$ cat src/rtl/edusoc_lsu_pkg.sv
// rtl/edusoc_lsu_pkg.sv - shared types and the alignment rule for the edusoc load/store unit
package edusoc_lsu_pkg;

    typedef enum logic [1:0] {
        BYTE = 2'b00,
        HALF = 2'b01,
        WORD = 2'b10
    } lsu_size_t;

    typedef enum logic [1:0] {
        IDLE = 2'b00,
        BUSY = 2'b01,
        RESP = 2'b10
    } lsu_state_t;

    // Size code 2'b11 has no enum member and is always treated as misaligned.
    function automatic logic is_misaligned(input logic [1:0] size, input logic [1:0] offset);
        case (size)
            BYTE:    is_misaligned = 1'b0;
            HALF:    is_misaligned = offset[0];
            WORD:    is_misaligned = (offset != 2'b00);
            default: is_misaligned = 1'b1;
        endcase
    endfunction

endpackage

$ cat src/rtl/edusoc_lsu_align.sv
// rtl/edusoc_lsu_align.sv - combinational lane steering: byte enables, store replication, load extract/extend
module edusoc_lsu_align
    import edusoc_lsu_pkg::*;
(
    input  logic [1:0]  st_offset,
    input  logic [1:0]  st_size,
    input  logic [31:0] st_wdata,
    output logic [3:0]  st_be,
    output logic [31:0] st_wdata_rep,
    input  logic [1:0]  ld_offset,
    input  logic [1:0]  ld_size,
    input  logic        ld_unsigned,
    input  logic [31:0] ld_rdata,
    output logic [31:0] ld_data
);

    logic [31:0] lane;

    always_comb begin
        st_be        = 4'b0000;
        st_wdata_rep = st_wdata;
        case (st_size)
            BYTE: begin
                st_be        = 4'b0001 << st_offset;
                st_wdata_rep = {4{st_wdata[7:0]}};
            end
            HALF: begin
                st_be        = 4'b0011 << st_offset;
                st_wdata_rep = {2{st_wdata[15:0]}};
            end
            WORD: st_be = 4'b1111;
            default: st_be = 4'b0000;
        endcase
    end

    assign lane = ld_rdata >> {ld_offset, 3'b000};

    always_comb begin
        ld_data = lane;
        case (ld_size)
            BYTE:    ld_data = {{24{~ld_unsigned & lane[7]}}, lane[7:0]};
            HALF:    ld_data = {{16{~ld_unsigned & lane[15]}}, lane[15:0]};
            default: ld_data = lane;
        endcase
    end

endmodule

$ cat src/rtl/edusoc_lsu.sv
// rtl/edusoc_lsu.sv - load/store unit FSM and registers; EDUSOC_LSU_TIMEOUT_EN adds a bus-wait timeout
module edusoc_lsu
    import edusoc_lsu_pkg::*;
#(
    parameter int unsigned TIMEOUT_CYCLES = 255
) (
    input  logic        clk,
    input  logic        resn,
    input  logic        lsu_req,
    input  logic        lsu_we,
    input  logic [1:0]  lsu_size,
    input  logic        lsu_unsigned,
    input  logic [31:0] lsu_addr,
    input  logic [31:0] lsu_wdata,
    output logic        lsu_ready,
    output logic        lsu_done,
    output logic [31:0] lsu_rdata,
    output logic        lsu_misaligned,
    output logic        lsu_bus_err,
    output logic        data_req,
    output logic        data_we,
    output logic [3:0]  data_be,
    output logic [31:0] data_addr,
    output logic [31:0] data_wdata,
    input  logic        data_valid,
    input  logic [31:0] data_rdata
);

    lsu_state_t  state;
    logic        we_q;
    logic        unsigned_q;
    logic [1:0]  size_q;
    logic [1:0]  offset_q;
    logic [3:0]  be_c;
    logic [31:0] wdata_c;
    logic [31:0] load_c;

    edusoc_lsu_align u_align (
        .st_offset    (lsu_addr[1:0]),
        .st_size      (lsu_size),
        .st_wdata     (lsu_wdata),
        .st_be        (be_c),
        .st_wdata_rep (wdata_c),
        .ld_offset    (offset_q),
        .ld_size      (size_q),
        .ld_unsigned  (unsigned_q),
        .ld_rdata     (data_rdata),
        .ld_data      (load_c)
    );

    assign lsu_ready = (state == IDLE);

`ifdef EDUSOC_LSU_TIMEOUT_EN
    localparam int unsigned CW = (TIMEOUT_CYCLES > 1) ? $clog2(TIMEOUT_CYCLES) : 1;
    localparam logic [CW-1:0] LAST_WAIT = CW'(TIMEOUT_CYCLES - 1);
    logic [CW-1:0] wait_cnt;
    logic          bus_err_q;
    assign lsu_bus_err = bus_err_q;
`else
    // The limit only matters when the timeout is built in; the error output is constant 0.
    localparam logic TIMEOUT_SET = (TIMEOUT_CYCLES != 0);
    assign lsu_bus_err = 1'b0 & TIMEOUT_SET;
`endif

    always_ff @(posedge clk or negedge resn) begin
        if (!resn) begin
            state          <= IDLE;
            we_q           <= 1'b0;
            unsigned_q     <= 1'b0;
            size_q         <= 2'b00;
            offset_q       <= 2'b00;
            lsu_done       <= 1'b0;
            lsu_rdata      <= 32'h0;
            lsu_misaligned <= 1'b0;
            data_req       <= 1'b0;
            data_we        <= 1'b0;
            data_be        <= 4'b0000;
            data_addr      <= 32'h0;
            data_wdata     <= 32'h0;
`ifdef EDUSOC_LSU_TIMEOUT_EN
            wait_cnt       <= '0;
            bus_err_q      <= 1'b0;
`endif
        end else begin
            case (state)
                IDLE: begin
                    if (lsu_req) begin
                        we_q       <= lsu_we;
                        unsigned_q <= lsu_unsigned;
                        size_q     <= lsu_size;
                        offset_q   <= lsu_addr[1:0];
                        if (is_misaligned(lsu_size, lsu_addr[1:0])) begin
                            state          <= RESP;
                            lsu_done       <= 1'b1;
                            lsu_misaligned <= 1'b1;
                        end else begin
                            state      <= BUSY;
                            data_req   <= 1'b1;
                            data_we    <= lsu_we;
                            data_be    <= be_c;
                            data_addr  <= {lsu_addr[31:2], 2'b00};
                            data_wdata <= wdata_c;
`ifdef EDUSOC_LSU_TIMEOUT_EN
                            wait_cnt   <= '0;
`endif
                        end
                    end
                end
                BUSY: begin
                    if (data_valid) begin
                        state     <= RESP;
                        data_req  <= 1'b0;
                        lsu_done  <= 1'b1;
                        lsu_rdata <= we_q ? 32'h0 : load_c;
`ifdef EDUSOC_LSU_TIMEOUT_EN
                    end else if (wait_cnt == LAST_WAIT) begin
                        state     <= RESP;
                        data_req  <= 1'b0;
                        lsu_done  <= 1'b1;
                        bus_err_q <= 1'b1;
                    end else begin
                        wait_cnt  <= wait_cnt + 1'b1;
`endif
                    end
                end
                RESP: begin
                    state          <= IDLE;
                    lsu_done       <= 1'b0;
                    lsu_rdata      <= 32'h0;
                    lsu_misaligned <= 1'b0;
`ifdef EDUSOC_LSU_TIMEOUT_EN
                    bus_err_q      <= 1'b0;
`endif
                end
                default: state <= IDLE;
            endcase
        end
    end

endmodule

$ cat config.mk
export PLATFORM = ihp-sg13g2
export DESIGN_NAME = edusoc_lsu
export DESIGN_NICKNAME = d
export VERILOG_FILES = /design/src/rtl/edusoc_lsu_pkg.sv /design/src/rtl/edusoc_lsu_align.sv /design/src/rtl/edusoc_lsu.sv
export SDC_FILE = /design/constraint.sdc
export NUM_CORES = 1
export LEC_CHECK = 0
export ABC_CLOCK_PERIOD_IN_PS = 1600
export CAP_MARGIN = 20
export CORE_ASPECT_RATIO = 0.6
export CORE_MARGIN = 20
export CORE_UTILIZATION = 30
export DETAILED_ROUTE_END_ITERATION = 7
export DONT_BUFFER_PORTS = 1
export SLEW_MARGIN = 20
export SYNTH_ARGS = -nofsm -noshare
export SYNTH_HDL_FRONTEND = slang
export SYNTH_SLANG_ARGS = --single-unit
export TNS_END_PERCENT = 50
$ cat constraint.sdc
create_clock -name clk -period 1.6 [get_ports clk]
set_input_delay 0.24 -clock clk [delete_from_list [all_inputs] [get_ports clk]]
set_output_delay 0.24 -clock clk [all_outputs]
set_load 0.02 [all_outputs]
; ---- After elaboration in Yosys (flattened, before gate mapping)
; Index checks and enable logic that the tools add are counted.
[word_totals]
ram_bits = 0
latchBits = 0
in_bits = 104
mem_count = 0
reg_bits = 110
mem_bits_ro = 0
[classes]
bitwise_logic = 4
n_lt_le_gt_ge = 0
mul = 0
n_shift = 3
div = 0
n_reduce_logical = 15
eq_ne = 9
addsub = 0
muxes = 22
[ops]
columns = cell, count
row1 = 32-bit case mux with 2 select lines, 3
row2 = 32-bit two-way mux, 2
row3 = 32-bit by 5-bit right shift with 32-bit output, 1
row4 = 4-bit case mux with 3 select lines, 1
row5 = 1-bit two-way mux, 8
row6 = 4-bit AND reduction, 2
row7 = 2-bit nonzero test, 4
row8 = "2-bit by 1-bit equality test with 1-bit output, second input constant", 3
row9 = 2-bit logical NOT, 3
row10 = 2-bit two-way mux, 3
row11 = "2-bit inequality test, second input constant", 3
row12 = 1-bit case mux with 3 select lines, 2
row13 = 2-bit AND reduction, 3
row14 = 3-bit AND reduction, 2
row15 = "2-bit equality test, second input constant", 2
row16 = 1-bit case mux with 2 select lines, 2
row17 = 2-bit case mux with 2 select lines, 1
row18 = "1-bit by 2-bit left shift with 4-bit output, first input constant", 1
row19 = "2-bit by 2-bit left shift with 4-bit output, first input constant", 1
row20 = 3-bit nonzero test, 1
row21 = 1-bit AND, 2
row22 = "2-bit by 1-bit inequality test with 1-bit output, second input constant", 1
row23 = 1-bit inverter, 2

; ---- Longest topological paths before layout
[logic_depth]
ltp_word = 7
ltp_mapped = 8
depth_no_buf = 4

; ---- Hierarchy
; A second synthesis with hierarchy kept.
[unflattened]
hier_cells = 502
hier_area_um2 = 10081.3
[by_module_without_submodules]
columns = module, area_each_um2, cells_each, n_inst
row1 = edusoc_lsu, 7822.4, 291, 1
row2 = edusoc_lsu_align, 2258.9, 211, 1

; ---- Least setup slack after synthesis
; OpenSTA, ideal clock, no wires.
[synth_timing]
path_kind = register to register
from = register state[0]
to = register data_addr[10]
setup_slack_ns = 0.457
setup_time_ns = 0.122
stages_incl_launch_ff = 9
synth_period_minus_slack_ns = 1.143
t_required_ns = 1.478
path_buffers = 4
t_arrival_ns = 1.021
path_cell_list = dfrbpq_1 > buf_16 > nand2b_2 > nor2_2 > buf_8 > nor2b_2 > buf_16 > buf_16 > mux2_1
[synth_between]
elab_chain_len = 2
[synth_rtl]
columns = item, line_no
row1 = start: declaration, edusoc_lsu.sv:29  ; lsu_state_t state;
row2 = start signal: assignment, edusoc_lsu.sv:67  ; state <= IDLE;
row3 = start signal: assignment, edusoc_lsu.sv:93  ; state <= RESP;
row4 = start signal: assignment, edusoc_lsu.sv:97  ; state <= BUSY;
row5 = 2-bit logical NOT, edusoc_lsu.sv:85  ; case (state)
row6 = 3-bit AND reduction (no source line), n/a
row7 = end signal: assignment, edusoc_lsu.sv:101  ; data_addr <= {lsu_addr[31:2], 2'b00};
row8 = end: declaration, edusoc_lsu.sv:23  ; output logic [31:0] data_addr,
; No other way between the ends.
; A chain may end at the register's enable or synchronous reset.

; ---- Worst setup path in the final report
[layout_timing]
from = register state[0]
to = register data_wdata[2]
[layout_between]
elab_chain_len = 2
[layout_rtl]
columns = item, line_no
row1 = 2-bit logical NOT, edusoc_lsu.sv:85
row2 = 3-bit AND reduction (no source line), n/a
row3 = end signal: assignment, edusoc_lsu.sv:102  ; data_wdata <= wdata_c;
row4 = end: declaration, edusoc_lsu.sv:24  ; output logic [31:0] data_wdata,
; No other way between the ends.

==> run summary <==
STA
--------------------------------------------------------------------------------
Slew at the pin closest to its max-slew limit .....................       418 ps
Post-route clock period utilization ...............................        89.1%
Number of max-slew violations in the final report .................            0
Setup Viol. Count Final ...........................................            0
Clk_skew ..........................................................      12.6 ps
Fin. Hold Viols ...................................................            0
Relative max-transition margin ....................................        83.3%
Final period demand of the worst path .............................      1430 ps
Worst-case hold slack .............................................      43.3 ps
FMAX ..............................................................      701 MHz
Max-fanout violation count ........................................            1
Final worst slack .................................................       174 ps
RSZ-0062 raised after global routing ..............................        false
Fin Setup TNS .....................................................         0 ps

YOSYS
--------------------------------------------------------------------------------
Average size of a mapped cell .....................................    22.0 um^2
Main combinational cell family by area after synthesis ............ multiplexers
Post-synthesis cell count .........................................          455
Distinct cell type count of the synthesized netlist ...............           33
Share of the synthesized netlist area taken by xor and xnor gates .       0.145%
Yosys warning count ...............................................            1
Proportion of synthesized chip area in sequential cells ...........        53.8%
Synthesized-area fraction occupied by and/or/nand/nor cells .......        8.37%
Number of storage elements in the synthesis netlist ...............          110
Fraction of synthesized area in multiplexers ......................        22.7%
Complex-gate fraction of the synthesized area .....................        7.61%
Area of the mapped netlist ........................................   10000 um^2

POWER
--------------------------------------------------------------------------------
PD cells ..........................................................  905 nW/um^2
Static leakage power ..............................................      1.42 uW
Peak VDD IR .......................................................      7.82 mV

WORST SETUP PATH
--------------------------------------------------------------------------------
CP Class ..........................................................      reg2reg
Critical path endpoint category ...................................    flip-flop
Total buffers and inverters traversed by the critical path ........            3
Register-to-register setup slack ..................................       170 ps
Count of cells along the worst register-to-register path ..........            7
Max stage delay cell, worst path .................................. sg13g2_mux2_1
Cell-by-cell listing of the critical path ......................... nand2b_2 > nor2_2 > nor2b_2 > buf_2 > buf_8 > buf_1 > mux2_1
Arrival @ worst endpoint ..........................................      1600 ps
Maximum fanout count along the critical path ......................            8
Required arrival time at the worst endpoint .......................      1780 ps
Reg-to-reg critical path startpoint ............................... state[0]$_DFFE_PN0P_
Reg-to-Reg End .................................................... data_wdata[2]$_DFFE_PN0P_
Critical Path Max Stage Delay .....................................       210 ps
Worst Setup Start Kind ............................................    flip-flop
Dominant delay contributor by cell family on the critical path .... buffers and inverters

PLACE
--------------------------------------------------------------------------------
Last weighted congestion value of the routability-driven placer ...        0.553
Number of buffers added on ports ..................................            0
Detailed-placement wirelength estimate ............................      18.4 mm
Worst setup slack before clock tree synthesis .....................      28.8 ps

FLOORPLANNING
--------------------------------------------------------------------------------
Die Span X ........................................................       276 um
Die Outline Area ..................................................   50100 um^2
Core region area ..................................................   32100 um^2
Effective utilization at floorplan ................................        31.2%
I/O pin count .....................................................          210
FP Rows ...........................................................           36
Height of the die .................................................       182 um
Number of tap instances ...........................................            0

ROUTE
--------------------------------------------------------------------------------
Number of routed nets with antenna violations .....................            0
Pre-antenna DRT Iters .............................................            4
Total wire length after detailed routing ..........................      22.9 mm
Detailed Route Iter0 Violations ...................................          195
DRC violation count after routing .................................            0
Routed len/inst ...................................................      48.0 um
Via total after detailed routing ..................................         3504
Routed vias/inst ..................................................         7.35

CTS
--------------------------------------------------------------------------------
Clock sink count ..................................................          110
Number of levels the H-tree was split into ........................            4
Clock tree from TritonCTS .........................................        built
Count of cells resized by post-cts repair .........................            0
Bufs on Longest Clock Path ........................................            2
Total CTS buffers .................................................           17
Worst-Skew Late Latency ...........................................       300 ps
CTS Root Buffer Type .............................................. sg13g2_buf_8
CTS clock-pin slew for the worst setup and hold paths .............        30 ps

WORST HOLD PATH
--------------------------------------------------------------------------------
Worst min path class ..............................................     in2async

GRT
--------------------------------------------------------------------------------
Initial antenna violation count ...................................            0
Remaining Overflow, GRT ...........................................            0
Total GRT Usage ...................................................        5.95%
Pin count of the biggest net entering global routing ..............          111
Vias in the first global route ....................................         3698
Global-route wire length before repair ............................      32.3 mm

LAYOUT
--------------------------------------------------------------------------------
Fraction of final layout cells with drive strength greater than 1 .        9.64%
Filler Cells Inserted .............................................         2014
# diodes ..........................................................            0
Final layout net count ............................................          581
Synthesis-to-finish area growth ...................................        4.74%

OUTCOME
--------------------------------------------------------------------------------
Result of the run ................................................. complete, but fails checks
Violations in the final reports ................................... fanout limit

RUN
--------------------------------------------------------------------------------
Max Cap Violations ................................................            0

[kinds of logic after synthesis]
logic type             count (synthesis)
multiplexers                         123
flip-flops                           110
AO/OA/AOI/OAI                         77
buffers and inverters                 50
XOR/XNOR                               1
other                                  1
AND/OR/NAND/NOR                       93
[how the worst max path moves through the flow]
| stage | startpoint | to | slack, ps | depth (start not counted) |
|---|---|---|---|---|
| 2_1_floorplan | state[0]$_DFFE_PN0P_ | data_addr[10]$_DFFE_PN0P_ | 460 | 8 |
| 3_3_place_gp | lsu_req | data_we$_DFFE_PN0P_ | 260 | 6 |
| 3_5_place_dp | lsu_req | data_wdata[2]$_DFFE_PN0P_ | 30 | 7 |
| 4_1_cts | state[0]$_DFFE_PN0P_ | data_wdata[2]$_DFFE_PN0P_ | 30 | 7 |
| 5_1_grt | state[0]$_DFFE_PN0P_ | data_wdata[2]$_DFFE_PN0P_ | 20 | 7 |
| 6_report | state[0]$_DFFE_PN0P_ | data_wdata[2]$_DFFE_PN0P_ | 170 | 7 |
[sequential cells by signal, summed over array words and instances (netlist names)]
signal	cells
data_wdata	32
lsu_rdata	32
data_addr	30
data_be	4
offset_q	2
size_q	2
state	2
data_req	1
data_we	1
lsu_done	1
lsu_misaligned	1
unsigned_q	1
we_q	1
[worst reg2reg max path: cells and delay by family (launching register included)]
family	cells	stage delay [ps]
buffers and inverters	3	470
muxes	1	210
DFF	1	180
and+or+nand+nor	3	440
[power by group]
part,switching [uW],total (uW),internal (uW)
Combinational,512,1300,784
Clock,771,2270,1500
Sequential,1010,5930,4920
[Yosys cell counts, drive strengths merged]
cell | instances | area (um^2)
a21oi | 22 | 210
a221oi | 1 | 14.5
a22oi | 27 | 293
and2 | 3 | 27.2
buf | 36 | 655
dfrbpq | 110 | 5390
inv | 14 | 76.2
mux2 | 121 | 2200
mux4 | 2 | 76.2
nand2 | 43 | 348
nand2b | 5 | 56.2
nand3b | 1 | 12.7
nor2 | 7 | 54.4
nor2b | 21 | 194
nor3 | 5 | 52.6
nor4 | 2 | 32.7
o21ai | 27 | 245
or2 | 5 | 45.4
or4 | 1 | 14.5
tielo | 1 | 7.26
xnor2 | 1 | 14.5
[metal layers]
| metal | vias up | wire length (um) | share of wire (%) | global-route usage, % |
|---|---|---|---|---|
| Metal5 | - | 0 | 0 | 0 |
| Metal4 | 0 | 363 | 1.6 | 0 |
| Metal3 | 52 | 10100 | 44 | 9.60 |
| Metal2 | 1730 | 12500 | 54 | 14.7 |
| Metal1 | 1722 | - | - | - |
[through the flow]
step	instances	power, uW	area, um^2	utilization, %
3_3_place_gp	450	7230	9660	30.1
3_5_place_dp	452	7280	9670	30.2
5_1_grt	477	9860	10500	32.7
6_report	477	9500	10500	32.7
2_1_floorplan	457	6880	10000	-
4_1_cts	471	9580	10400	32.5
[layout make-up]
class	count	area, um^2	area share [%]
clock buffer	17	749	7.14
clock inverter	2	10.9	0.104
inverter	14	76.2	0.726
multi-input combinational	294	3890	37.1
sequential	110	5390	51.3
tie	3	21.8	0.207
timing repair buffer	37	356	3.39
[placed cells by master (no fill, tap or decap)]
cell / n
sg13g2_mux4_1: 2
sg13g2_a21oi_2: 2
sg13g2_and2_1: 3
sg13g2_nor2_2: 1
sg13g2_xnor2_1: 1
sg13g2_nand2_2: 10
sg13g2_inv_1: 16
sg13g2_tielo: 3
sg13g2_nand2_1: 33
sg13g2_nand2b_2: 2
sg13g2_o21ai_1: 27
sg13g2_dfrbpq_1: 110
sg13g2_mux2_2: 3
sg13g2_nor2b_1: 20
sg13g2_nor4_2: 1
sg13g2_dlygate4sd3_1: 2
sg13g2_a22oi_1: 27
sg13g2_nor3_1: 4
sg13g2_buf_1: 27
sg13g2_nor3_2: 1
sg13g2_or4_1: 1
sg13g2_nand3b_1: 1
sg13g2_nand2b_1: 3
sg13g2_nor2_1: 6
sg13g2_buf_8: 4
sg13g2_a221oi_1: 1
sg13g2_or2_1: 5
sg13g2_buf_2: 3
sg13g2_buf_16: 16
sg13g2_a21oi_1: 20
sg13g2_buf_4: 2
sg13g2_mux2_1: 118
sg13g2_nor2b_2: 1
sg13g2_nor4_1: 1
[repair_timing]
action | CTS | global route
setup buffers | 0 | 4
setup endpoints to repair | 0 | 8
hold buffers | 0 | 2
endpoints found under the hold margin | 0 | 2
(Power assumes the default switching activity.)
